Note: the PDK is modified. The flow below ran on ASAP7 with modified .lib files, in which the cells' delays, pin capacitances and power were randomly rescaled. The results are therefore not those of the original ASAP7. The other PDK files (.lef, .gds, wire RC) are unchanged.

**src/rtl/fifo_rd_stream.sv**
```systemverilog
// Show-ahead FIFO read-side consumer: pops into a 2-entry skid
// buffer and re-presents words as a registered valid/ready stream.
module fifo_rd_stream #(
  parameter int WIDTH   = 10,
  parameter int LAST_EN = 1,
  parameter int CNTW    = 16
) (
  input  logic             clk,
  input  logic             rst_n,
  input  logic [WIDTH-1:0] fifo_rdata,
  input  logic             fifo_empty,
  output logic             fifo_ren,
  input  logic             fifo_err,
  output logic             m_valid,
  input  logic             m_ready,
  output logic [WIDTH-1:0] m_data,
  output logic             m_last,
  output logic [CNTW-1:0]  beat_cnt,
  output logic [CNTW-1:0]  pkt_cnt,
  output logic             in_pkt,
  output logic             idle,
  output logic             err
);

  typedef enum logic [1:0] {
    EMPTY = 2'd0,
    ONE   = 2'd1,
    FULL  = 2'd2
  } state_t;

  state_t           state_q, state_d;
  logic [WIDTH-1:0] main_q, main_d;
  logic [WIDTH-1:0] skid_q, skid_d;
  logic             take;
  logic             pop;

  // Pop depends only on registered occupancy, never on m_ready.
  assign pop      = rst_n & ~fifo_empty & (state_q != FULL);
  assign fifo_ren = pop;

  assign m_valid = (state_q != EMPTY);
  assign m_data  = main_q;
  assign take    = m_valid & m_ready;
  assign m_last  = (LAST_EN != 0) ? main_q[WIDTH-1] : 1'b1;
  assign idle    = (state_q == EMPTY) & ~in_pkt;

  always_comb begin
    state_d = state_q;
    main_d  = main_q;
    skid_d  = skid_q;
    unique case (state_q)
      EMPTY: begin
        if (pop) begin
          state_d = ONE;
          main_d  = fifo_rdata;
        end
      end
      ONE: begin
        if (pop && take) begin
          main_d = fifo_rdata;
        end else if (pop) begin
          state_d = FULL;
          skid_d  = fifo_rdata;
        end else if (take) begin
          state_d = EMPTY;
        end
      end
      FULL: begin
        if (take) begin
          state_d = ONE;
          main_d  = skid_q;
        end
      end
      default: state_d = EMPTY;
    endcase
  end

  always_ff @(posedge clk) begin
    if (!rst_n) begin
      state_q <= EMPTY;
      main_q  <= '0;
      skid_q  <= '0;
    end else begin
      state_q <= state_d;
      main_q  <= main_d;
      skid_q  <= skid_d;
    end
  end

  always_ff @(posedge clk) begin
    if (!rst_n) begin
      beat_cnt <= '0;
      pkt_cnt  <= '0;
      in_pkt   <= 1'b0;
      err      <= 1'b0;
    end else begin
      if (take) begin
        beat_cnt <= beat_cnt + 1'b1;
        in_pkt   <= ~m_last;
      end
      if (take && m_last) begin
        pkt_cnt <= pkt_cnt + 1'b1;
      end
      if (fifo_err) begin
        err <= 1'b1;
      end
    end
  end

endmodule
```
**config.mk**
```make
export PLATFORM = asap7
export DESIGN_NAME = fifo_rd_stream
export DESIGN_NICKNAME = d
export VERILOG_FILES = /design/src/rtl/fifo_rd_stream.sv
export SDC_FILE = /design/constraint.sdc
export NUM_CORES = 1
export LEC_CHECK = 0
export BC_NLDM_LIB_FILES = /design/modified/asap7sc7p5t_AO_RVT_FF_nldm_211120.lib /design/modified/asap7sc7p5t_INVBUF_RVT_FF_nldm_220122.lib /design/modified/asap7sc7p5t_OA_RVT_FF_nldm_211120.lib /design/modified/asap7sc7p5t_SIMPLE_RVT_FF_nldm_211120.lib /design/modified/asap7sc7p5t_SEQ_RVT_FF_nldm_220123.lib
export BUFFER_PORTS_ARGS = -buffer_cell BUFx2_ASAP7_75t_R
export CAP_MARGIN = 20
export CORE_UTILIZATION = 45
export CORNER = BC
export DETAILED_ROUTE_END_ITERATION = 10
export PLACE_DENSITY = 0.67
export SYNTH_ARGS = -nofsm -noshare
export SYNTH_HDL_FRONTEND = slang
export SYNTH_SLANG_ARGS = --single-unit
```
**constraint.sdc**
```tcl
# times in ps, capacitances in fF
create_clock -name clk -period 537 [get_ports clk]
set_clock_uncertainty 15 [all_clocks]
set_input_delay 80.55 -clock clk [delete_from_list [all_inputs] [get_ports clk]]
set_output_delay 80.55 -clock clk [all_outputs]
set_load 1 [all_outputs]
```
**asap7_excerpts/config.mk**
```make
# From asap7/config.mk (excerpt)
# The design's config.mk overrides what is set with ?=.
export DONT_USE_CELLS          = *x1p*_ASAP7* *xp*_ASAP7*
export DONT_USE_CELLS          += SDF* ICG*
export IO_PLACER_H             ?= M4
export IO_PLACER_V             ?= M5
export MIN_ROUTING_LAYER       ?= M2
export MIN_CLK_ROUTING_LAYER   ?= M4
export MAX_ROUTING_LAYER       ?= M7
```
**asap7_excerpts/tech.lef**
```lef
# From asap7/lef/asap7_tech_1x_201209.lef (excerpt)
LAYER M1
  TYPE ROUTING ;
  DIRECTION VERTICAL ;
  PITCH 0.036 ;
  WIDTH 0.018 ;
END M1
LAYER M2
  TYPE ROUTING ;
  DIRECTION HORIZONTAL ;
  WIDTH 0.018 ;
  PITCH 0.045 0.036 ;
END M2
LAYER M3
  TYPE ROUTING ;
  DIRECTION VERTICAL ;
  PITCH 0.036 ;
  WIDTH 0.018 ;
END M3
LAYER M4
  TYPE ROUTING ;
  DIRECTION HORIZONTAL ;
  PITCH 0.048 ;
  WIDTH 0.024 ;
END M4
LAYER M5
  TYPE ROUTING ;
  DIRECTION VERTICAL ;
  PITCH 0.048 ;
  WIDTH 0.024 ;
END M5
LAYER M6
  TYPE ROUTING ;
  DIRECTION HORIZONTAL ;
  PITCH 0.064 ;
  WIDTH 0.032 ;
END M6
LAYER M7
  TYPE ROUTING ;
  DIRECTION VERTICAL ;
  PITCH 0.064 ;
  WIDTH 0.032 ;
  TYPE ROUTING ;
  DIRECTION VERTICAL ;
END M7
# From asap7/lef/asap7sc7p5t_28_R_1x_220121a.lef (excerpt)
SITE asap7sc7p5t
  CLASS CORE ;
  SIZE 0.054 BY 0.270 ;
END asap7sc7p5t
```
**asap7_excerpts/setRC.tcl**
```tcl
# From asap7/setRC.tcl (excerpt)
# kohm/um and fF/um, for estimates until the routed wires are extracted.
set_layer_rc -layer M2 -resistance 4.62311E-02 -capacitance 1.84542E-01
set_layer_rc -layer M3 -resistance 3.63251E-02 -capacitance 1.53955E-01
set_layer_rc -layer M4 -resistance 2.03083E-02 -capacitance 1.89434E-01
set_layer_rc -layer M5 -resistance 1.93005E-02 -capacitance 1.71593E-01
set_layer_rc -layer M6 -resistance 1.18619E-02 -capacitance 1.76146E-01
set_layer_rc -layer M7 -resistance 1.25311E-02 -capacitance 1.47030E-01
set_wire_rc -signal -resistance 3.23151E-02 -capacitance 1.73323E-01
set_wire_rc -clock -resistance 5.13971E-02 -capacitance 1.44549E-01
```
**asap7_excerpts/modified/cells.lib**
```liberty
/* modified .lib: these are not the original PDK's values */
/* An excerpt, not the whole library; the values are the modified ones that the flow read. It holds,
   for a selection of cell families, the type with the most total area after synthesis. It also
   covers part of the worst setup path after layout. Some of that path's arcs have their delay
   table, with only the index points near the path's slews and loads. Where several tables fit an
   arc's edges, the slowest sets its delay; tables that set no delay on this path are left out. The
   other tables are samples, cut to their first index points. All files have the units and
   conditions of the first. Other cells, attributes and tables are omitted. */
/* /design/modified/asap7sc7p5t_AO_RVT_FF_nldm_211120.lib (modified) */
library (asap7sc7p5t_AO_RVT_FF_nldm_211120) {
  delay_model : table_lookup;
  capacitive_load_unit (1,ff);
  leakage_power_unit : "1pW";
  time_unit : "1ps";
  voltage_unit : "1V";
  nom_voltage : 0.77;
  lu_table_template (delay_template_7x7_x1) {
    variable_1 : input_net_transition;
    variable_2 : total_output_net_capacitance;
  }
  power_lut_template (power_template_7x7_x1) {
    variable_1 : input_transition_time;
    variable_2 : total_output_net_capacitance;
  }
  cell (AOI21x1_ASAP7_75t_R) {
    area : 0.11664;
    leakage_power () {
      value : 104.222;
    }
    pin (Y) {
      direction : output;
      function : "(!A1 * !B) + (!A2 * !B)";
      max_capacitance : 23.04;
      timing () {
        related_pin : "A1";
        timing_sense : negative_unate;
        timing_type : combinational;
        cell_rise (delay_template_7x7_x1) {
          index_1 ("5, 10, 20");
          index_2 ("0.36, 0.72, 1.44");
          values ( \
            "4.71483, 5.53345, 7.09321", \
            "5.4576, 6.36765, 7.95443", \
            "6.47382, 7.52171, 9.39255" \
          );
        }
      }
      internal_power () {
        related_pin : "B";
        when : "(!A1 * !A2)";
        rise_power (power_template_7x7_x1) {
          index_1 ("5, 10");
          index_2 ("0.36, 0.72, 1.44");
          values ( \
            "0.188384, 0.191158, 0.19404", \
            "0.185214, 0.186752, 0.189467" \
          );
        }
      }
    }
    pin (A1) {
      direction : input;
      capacitance : 1.30178;
      rise_capacitance : 1.28444;
      fall_capacitance : 1.30178;
    }
    pin (A2) {
      direction : input;
      capacitance : 1.14426;
      rise_capacitance : 1.14328;
      fall_capacitance : 1.14426;
    }
    pin (B) {
      direction : input;
      capacitance : 1.3037;
      rise_capacitance : 1.3037;
      fall_capacitance : 1.30109;
    }
  }
}
/* /design/modified/asap7sc7p5t_INVBUF_RVT_FF_nldm_220122.lib (modified) */
library (asap7sc7p5t_INVBUF_RVT_FF_nldm_211120) {
  lu_table_template (delay_template_7x7_x1) {
    variable_1 : input_net_transition;
    variable_2 : total_output_net_capacitance;
  }
  power_lut_template (power_template_7x7_x1) {
    variable_1 : input_transition_time;
    variable_2 : total_output_net_capacitance;
  }
  cell (BUFx2_ASAP7_75t_R) {
    area : 0.0729;
    leakage_power () {
      value : 128.728;
    }
    pin (Y) {
      direction : output;
      function : "A";
      max_capacitance : 92.16;
      timing () {
        related_pin : "A";
        timing_sense : positive_unate;
        timing_type : combinational;
        cell_fall (delay_template_7x7_x1) {
          index_1 ("5, 10, 20");
          index_2 ("1.44, 2.88");
          values ( \
            "16.7439, 19.5069", \
            "18.7912, 21.5564", \
            "22.6983, 25.4743" \
          );
        }
      }
    }
    pin (A) {
      direction : input;
      capacitance : 0.611665;
      rise_capacitance : 0.611665;
      fall_capacitance : 0.611308;
    }
  }
  cell (BUFx3_ASAP7_75t_R) {
    area : 0.08748;
    pin (Y) {
      direction : output;
      function : "A";
      max_capacitance : 92.16;
      timing () {
        related_pin : "A";
        timing_sense : positive_unate;
        timing_type : combinational;
        cell_fall (delay_template_7x7_x1) {
          index_1 ("5, 10");
          index_2 ("11.52, 23.04, 46.08");
          values ( \
            "26.6248, 37.97, 60.341", \
            "28.6375, 39.9999, 62.381" \
          );
        }
      }
    }
    pin (A) {
      direction : input;
      capacitance : 0.735124;
      rise_capacitance : 0.734968;
      fall_capacitance : 0.735124;
    }
  }
  cell (INVx1_ASAP7_75t_R) {
    area : 0.04374;
    leakage_power () {
      value : 38.4871;
    }
    pin (Y) {
      direction : output;
      function : "!A";
      max_capacitance : 46.08;
      timing () {
        related_pin : "A";
        timing_sense : negative_unate;
        timing_type : combinational;
        cell_rise (delay_template_7x7_x1) {
          index_1 ("5, 10");
          index_2 ("0.72, 1.44, 2.88");
          values ( \
            "3.75808, 5.18704, 7.98518", \
            "4.82754, 6.40386, 9.18939" \
          );
        }
      }
      internal_power () {
        related_pin : "A";
        rise_power (power_template_7x7_x1) {
          index_1 ("5, 10");
          index_2 ("0.72, 1.44");
          values ( \
            "0.0921073, 0.094862", \
            "0.0886835, 0.0903414" \
          );
        }
      }
    }
    pin (A) {
      direction : input;
      capacitance : 0.847808;
      rise_capacitance : 0.847761;
      fall_capacitance : 0.847808;
    }
  }
}
/* /design/modified/asap7sc7p5t_OA_RVT_FF_nldm_211120.lib (modified) */
library (asap7sc7p5t_OA_RVT_FF_nldm_211120) {
  lu_table_template (delay_template_7x7_x1) {
    variable_1 : input_net_transition;
    variable_2 : total_output_net_capacitance;
  }
  cell (OA211x2_ASAP7_75t_R) {
    area : 0.11664;
    leakage_power () {
      value : 134.041;
    }
    pin (Y) {
      direction : output;
      function : "(A1 * B * C) + (A2 * B * C)";
      max_capacitance : 92.16;
      timing () {
        related_pin : "C";
        timing_sense : positive_unate;
        timing_type : combinational;
        when : "(A1 * A2 * B)";
        cell_fall (delay_template_7x7_x1) {
          index_1 ("80, 160");
          index_2 ("1.44, 2.88");
          values ( \
            "46.5055, 49.3372", \
            "62.4362, 65.5514" \
          );
        }
      }
    }
    pin (A1) {
      direction : input;
      capacitance : 0.530343;
      rise_capacitance : 0.525906;
      fall_capacitance : 0.530343;
    }
    pin (A2) {
      direction : input;
      capacitance : 0.559011;
      rise_capacitance : 0.558666;
      fall_capacitance : 0.559011;
    }
    pin (B) {
      direction : input;
      capacitance : 0.428277;
      rise_capacitance : 0.428277;
      fall_capacitance : 0.421685;
    }
    pin (C) {
      direction : input;
      capacitance : 0.438316;
      rise_capacitance : 0.438316;
      fall_capacitance : 0.430359;
    }
  }
}
/* /design/modified/asap7sc7p5t_SIMPLE_RVT_FF_nldm_211120.lib (modified) */
library (asap7sc7p5t_SIMPLE_RVT_FF_nldm_250407) {
  lu_table_template (delay_template_7x7) {
    variable_1 : input_net_transition;
    variable_2 : total_output_net_capacitance;
  }
  cell (AND2x2_ASAP7_75t_R) {
    area : 0.08748;
    cell_leakage_power : 105.098;
    leakage_power () {
      value : 105.098;
    }
    pin (Y) {
      direction : output;
      function : "(A * B)";
      max_capacitance : 92.16;
      timing () {
        related_pin : "A";
        timing_sense : positive_unate;
        timing_type : combinational;
        cell_rise (delay_template_7x7) {
          index_1 ("5, 10, 20");
          index_2 ("1.44, 2.88");
          values ( \
            "12.6074, 14.7662", \
            "13.4489, 15.6056", \
            "14.9508, 17.1189" \
          );
        }
      }
    }
    pin (A) {
      direction : input;
      capacitance : 0.74084;
      rise_capacitance : 0.74084;
      fall_capacitance : 0.726049;
    }
    pin (B) {
      direction : input;
      capacitance : 0.755884;
      rise_capacitance : 0.754742;
      fall_capacitance : 0.755884;
    }
  }
  cell (NAND2x1_ASAP7_75t_R) {
    area : 0.08748;
    cell_leakage_power : 109.534;
    leakage_power () {
      value : 109.534;
    }
    pin (Y) {
      direction : output;
      function : "(!A) + (!B)";
      max_capacitance : 46.08;
      timing () {
        related_pin : "A";
        timing_sense : negative_unate;
        timing_type : combinational;
        cell_rise (delay_template_7x7) {
          index_1 ("5, 10, 20");
          index_2 ("0.72, 1.44, 2.88");
          values ( \
            "9.46103, 11.9038, 16.6521", \
            "11.4607, 13.918, 18.6987", \
            "14.999, 17.9229, 22.8921" \
          );
        }
      }
    }
    pin (A) {
      direction : input;
      capacitance : 1.55373;
      rise_capacitance : 1.55373;
      fall_capacitance : 1.50525;
    }
    pin (B) {
      direction : input;
      capacitance : 1.55599;
      rise_capacitance : 1.55367;
      fall_capacitance : 1.55599;
    }
  }
  cell (NOR3x1_ASAP7_75t_R) {
    area : 0.16038;
    cell_leakage_power : 105.216;
    leakage_power () {
      value : 105.216;
    }
    pin (Y) {
      direction : output;
      function : "(!A * !B * !C)";
      max_capacitance : 46.08;
      timing () {
        related_pin : "A";
        timing_sense : negative_unate;
        timing_type : combinational;
        cell_rise (delay_template_7x7) {
          index_1 ("5, 10, 20");
          index_2 ("0.72, 1.44, 2.88");
          values ( \
            "7.79343, 10.1913, 14.801", \
            "9.37626, 11.8062, 16.4289", \
            "11.376, 14.5748, 19.8759" \
          );
        }
      }
    }
    pin (A) {
      direction : input;
      capacitance : 1.36347;
      rise_capacitance : 1.36347;
      fall_capacitance : 1.35899;
    }
    pin (B) {
      direction : input;
      capacitance : 1.32667;
      rise_capacitance : 1.27986;
      fall_capacitance : 1.32667;
    }
    pin (C) {
      direction : input;
      capacitance : 1.28934;
      rise_capacitance : 1.23744;
      fall_capacitance : 1.28934;
    }
  }
  cell (OR3x1_ASAP7_75t_R) {
    area : 0.08748;
    cell_leakage_power : 160.175;
    leakage_power () {
      value : 160.175;
    }
    pin (Y) {
      direction : output;
      function : "(A) + (B) + (C)";
      max_capacitance : 46.08;
      timing () {
        related_pin : "A";
        timing_sense : positive_unate;
        timing_type : combinational;
        cell_rise (delay_template_7x7) {
          index_1 ("5, 10, 20");
          index_2 ("0.72, 1.44");
          values ( \
            "13.3806, 16.1686", \
            "15.2655, 18.057", \
            "17.8402, 20.6719" \
          );
        }
      }
    }
    pin (A) {
      direction : input;
      capacitance : 0.614473;
      rise_capacitance : 0.614473;
      fall_capacitance : 0.613319;
    }
    pin (B) {
      direction : input;
      capacitance : 0.576396;
      rise_capacitance : 0.565372;
      fall_capacitance : 0.576396;
    }
    pin (C) {
      direction : input;
      capacitance : 0.607492;
      rise_capacitance : 0.595173;
      fall_capacitance : 0.607492;
    }
  }
  cell (XNOR2x2_ASAP7_75t_R) {
    area : 0.16038;
    cell_leakage_power : 240.809;
    leakage_power () {
      value : 240.809;
    }
    pin (Y) {
      direction : output;
      function : "(A * B) + (!A * !B)";
      max_capacitance : 92.16;
      timing () {
        related_pin : "A";
        timing_sense : non_unate;
        timing_type : combinational;
        cell_rise (delay_template_7x7) {
          index_1 ("5, 10, 20");
          index_2 ("1.44, 2.88");
          values ( \
            "26.7485, 29.6735", \
            "28.239, 31.1709", \
            "30.8476, 33.7758" \
          );
        }
      }
    }
    pin (A) {
      direction : input;
      capacitance : 1.29869;
      rise_capacitance : 1.291;
      fall_capacitance : 1.29869;
    }
    pin (B) {
      direction : input;
      capacitance : 1.21721;
      rise_capacitance : 1.21721;
      fall_capacitance : 1.10186;
    }
  }
}
/* /design/modified/asap7sc7p5t_SEQ_RVT_FF_nldm_220123.lib (modified) */
library (asap7sc7p5t_SEQ_RVT_FF_nldm_220123) {
  lu_table_template (delay_template_7x7) {
    variable_1 : input_net_transition;
    variable_2 : total_output_net_capacitance;
  }
  power_lut_template (passive_power_template_7x1) {
    variable_1 : input_transition_time;
  }
  cell (DFFHQNx1_ASAP7_75t_R) {
    area : 0.2916;
    leakage_power () {
      value : 295.368;
    }
    pin (QN) {
      direction : output;
      function : "IQN";
      max_capacitance : 46.08;
      timing () {
        related_pin : "CLK";
        timing_sense : non_unate;
        timing_type : rising_edge;
        cell_rise (delay_template_7x7) {
          index_1 ("5, 10, 20");
          index_2 ("0.72, 1.44");
          values ( \
            "27.679, 30.4107", \
            "28.9688, 31.6678", \
            "31.0712, 33.8045" \
          );
        }
      }
    }
    pin (CLK) {
      direction : input;
      capacitance : 0.50635;
      rise_capacitance : 0.501926;
      fall_capacitance : 0.50635;
      internal_power () {
        when : "(!D * !QN)";
        fall_power (passive_power_template_7x1) {
          index_1 ("5, 10");
          values ( \
            "0.540154, 0.535794" \
          );
        }
      }
    }
    pin (D) {
      direction : input;
      capacitance : 0.602709;
      rise_capacitance : 0.602709;
      fall_capacitance : 0.600678;
    }
    ff (IQN,IQNN) {
      clocked_on : "CLK";
      next_state : "!D";
    }
  }
}
```
The following results are with the modified .lib, not the original.
Cells and area after synthesis, for the excerpt's cell types
{ "synth_cell_usage": {"columns": ["lib_cell", "count", "total_area_um2"], "rows": [
  ["DFFHQNx1", 56, 16.330],
  ["AOI21x1", 23, 2.683],
  ["INVx1", 52, 2.274],
  ["OR3x1", 25, 2.187],
  ["AND2x2", 19, 1.662],
  ["OA211x2", 14, 1.633],
  ["NAND2x1", 17, 1.487],
  ["BUFx2", 19, 1.385],
  ["XNOR2x2", 7, 1.123],
  ["NOR3x1", 5, 0.802],
  ["BUFx3", 1, 0.087],
  ["other types (15)", 103, 11.372],
  ["all cells", 341, 43.026]
]} }

Slew, load and delay along the final worst setup path
Loads are pin plus wire capacitance. Wire resistance can move a delay away from a plain table lookup.
{ "layout_path_start": {"path_type": "input port to output port", "port_arrival_ps": 80.6} }
{ "layout_arcs": {"columns": ["lib_cell", "pins", "edges", "input_wire_delay_ps", "input_slew_ps", "output_load_fF", "arc_delay_ps", "t_out_ps"], "rows": [
  ["BUFx2", "A to Y", "fall to fall", 0.1, 0.2, 1.76, 15.4, 96.0],
  ["BUFx3", "A to Y", "fall to fall", 0.1, 9.8, 44.64, 52.8, 148.9],
  ["OA211x2", "C to Y", "fall to fall", 7.1, 109.9, 0.97, 51.5, 207.5],
  ["BUFx2", "A to Y", "fall to fall", 0.1, 11.6, 1.15, 18.8, 226.4]
]} }
{ "layout_path_end": {"arrival_time_ps": 226.5, "t_required_ps": 441.4, "setup_slack_ps": 214.9} }

The following results are with the modified .lib, not the original.
==> out/qor.yml <==
logic_synthesis:
  synth_flop_cell: "DFFHQNx1"
  synth_area_um2: 43.0
  ys_ff_latch: 56
  synthArstFlopShare_pct: 0
  ys_seq_area_share_pct: 38.0
  synthCells: 341
  avgSynthCellArea_um2: 0.126
  syn-num-nets: 356
  yosysUniqueCellTypes: 26
  yosysWarnings: 1
power_and_ir_drop:
  finalPower_mw: 0.226
  p_seq_share_pct: 55.2
  irDropWorstVdd_v: 0.00156
  switchingPower_mw: 0.0770
  clock_power_share_pct: 32.1
  power_density_nw_per_um2: 4650
  leakage_nw: 46.9
  internal-power_mw: 0.149
  p_comb_share_pct: 12.7
  p_sw_share_pct: 34.0
die:
  core-area_um2: 91.9
  fp-row-count: 35
  die_w_um: 11.8
  die_area_um2: 139
  chipHeight_um: 11.8
  start_util_pct: 46.8
  ioPinCount: 63
sta:
  max_freq_mhz: 3100
  finalSetupViolCount: 0
  setup_ws_ps: 215
  finalCritPeriodShare_pct: 60.0
  hold_viol_final: 0
  maxSlewViolCount: 0
  layout_min_cycle_time_ps: 322
  maxSlewHeadroom_pct: 37.7
  rsz0062_at_grt: "false"
  final.setup.tns_ps: 0
  tightest_slew_ps: 200
route:
  wl_m4_um: 86
  drt-m2-wl_um: 346
  antenna_left: 0
  drt_iter0_markers: 77
  routedWlPerCell_um: 1.87
  drc: 0
  vias: 3188
  wl_m3_um: 396
  dr.pass1.iters: 4
  drt-vias-per-instance: 6.93
  routed_wirelength_um: 861
  routed.top_layer: "M5"
finish:
  final_cell_mix: "67 x BUFx2, 56 x DFFHQNx1, 52 x INVx1"
  fill_cells: 536
  area_growth_pct: 13.1
  final_common_cell: "BUFx2"
  drive_gt1_share_pct: 32.6
  post-route-cell-area_um2: 48.7
  stdcell_count: 460
  final_nets: 404
  insertedDiodeCount: 0
worst_setup_path:
  path_buf_inv: 3
  end_kind: "output port"
  slowest_delay_ps: 53
  critical_path.top_delay_family: "buffers and inverters"
  crit_chain: "BUFx2 -> BUFx3 -> OA211x2 -> BUFx2"
  crit_path_start_kind: "primary input"
  crit_fanout: 52
  crit_slowest_cell: "BUFx3"
  ff2ff_path_depth: 4
  crit_required_ps: 441
  crit_type: "primary input to output port"
  r2r_end: "skid_q[4]"
  crit_top_cell: "BUFx2"
  reg2reg_from: "state_q[0]"
  reg2reg_setup_slack_ps: 224
  critPathArrivalTime_ps: 227
clocking:
  hold_buffers: 0
  cts_max_level: 2
  post_cts.repair.setup_buffers: 0
  clk_latency_ps: 57
  cts_resized: 0
  cts_buffers: 5
  clk_path_buf_depth: 2
  clock_tree.root_cell: "BUFx2"
  cts_tree: "built"
  path_clk_slew_ps: 49
  cts_sinks: 56
hold_path:
  hold_path_end: "pkt_cnt[13]"
  min_from: "pkt_cnt[13]"
  hold_class: "flop to flop"
  hold_depth: 1
status:
  status: "finished, final reports clean"
global_route:
  grt_pass1_wl_mm: 1.38
  grt-ovfl-total: 0
  grt_max_degree: 53
  grt_pass1_vias: 3010
  grtUsageTotal_pct: 7.59
placement:
  numPortBuffers: 62
  place_area_um2: 47.9
  dp_hpwl_um: 629
  place.gp.congestion: 0.516
  place_ws_ps: 193
  place_inst: 452
run:
  cap_violations: 0
worst register-to-register path: stages, from the launching register on:
cell      delay (ps)
DFFHQNx1          75
OR2x2             44
OR4x1            110
NAND2x1           36
OA211x2           22
cells by family (layout without fill, tap and decap cells):
group                     after synthesis  in the layout  synth area share (%)
xor gates and xnor gates                7              7                  2.61
DFF                                    56             56                  38.0
and+or+nand+nor                       129            129                  29.0
buffers and inverters                  74            123                  9.39
AOI/OAI and AO/OA                      75             75                  21.1
synthesized netlist by cell type (3+ instances only):
| cell | number | area share (%) |
|---|---|---|
| AND2x2 | 19 | 3.9 |
| AND3x1 | 15 | 3.0 |
| AND4x1 | 5 | 1.2 |
| AND5x1 | 8 | 2.2 |
| AO21x1 | 12 | 2.4 |
| AO221x1 | 10 | 3.4 |
| AO31x2 | 4 | 2.2 |
| AOI21x1 | 23 | 6.2 |
| BUFx2 | 19 | 3.2 |
| DFFHQNx1 | 56 | 38 |
| INVx1 | 52 | 5.3 |
| NAND2x1 | 17 | 3.5 |
| NOR2x1 | 7 | 1.4 |
| NOR3x1 | 5 | 1.9 |
| OA211x2 | 14 | 3.8 |
| OA21x2 | 6 | 1.4 |
| OAI21x1 | 6 | 1.6 |
| OR2x2 | 3 | 0.61 |
| OR3x1 | 25 | 5.1 |
| OR4x1 | 14 | 3.3 |
| OR5x1 | 8 | 2.2 |
| XNOR2x2 | 7 | 2.6 |
through the flow:
step / hold slack [ps] / utilization (%)
floorplan: 16.6 / -
global placement: 18.0 / 52.2
detailed placement: 18.4 / 52.2
CTS: 19.5 / 53.0
global route: 18.3 / 53.0
finish: 19.5 / 53.0
per-layer routing:
metal,global-route usage (%),vias to the layer above
M1,-,1291
M2,17.8,1683
M3,14.3,176
M4,3.01,38
M5,2.03,0
M6,0,0
M7,0,-
sequential cells by signal, indices dropped and copies added, names as in the netlist:
register / cells
beat_cnt: 16
err: 1
in_pkt: 1
m_data: 10
pkt_cnt: 16
skid_q: 10
state_q: 2
power by group through the flow:
| stage | registers (mW) | clock network [mW] | logic [mW] |
|---|---|---|---|
| 2_1_floorplan | 0.126 | 0 | 0.0237 |
| 3_3_place_gp | 0.129 | 0 | 0.0286 |
| 3_5_place_dp | 0.129 | 0 | 0.0290 |
| 4_1_cts | 0.125 | 0.0734 | 0.0290 |
| 5_1_grt | 0.126 | 0.0783 | 0.0304 |
| 6_report | 0.125 | 0.0727 | 0.0287 |
cell type report:
type                    count  area, um^2  area share [%]
multi-input cells         211        22.7            46.5
flip-flops and latches     56        16.3            33.5
repair buffers             63        4.61            9.46
inverters                  52        2.27            4.67
well taps                  70        2.04            4.19
clock buffers               6       0.598            1.23
clock inverters             2       0.175           0.359
worst max path at each step:
stage | from | to | depth (start not counted)
6_report | rst_n | fifo_ren | 4
5_1_grt | rst_n | fifo_ren | 4
4_1_cts | rst_n | fifo_ren | 4
3_5_place_dp | m_ready | skid_q[4] | 5
3_3_place_gp | m_ready | skid_q[3] | 5
2_1_floorplan | rst_n | fifo_ren | 3
Power figures use the tool's default switching activity.
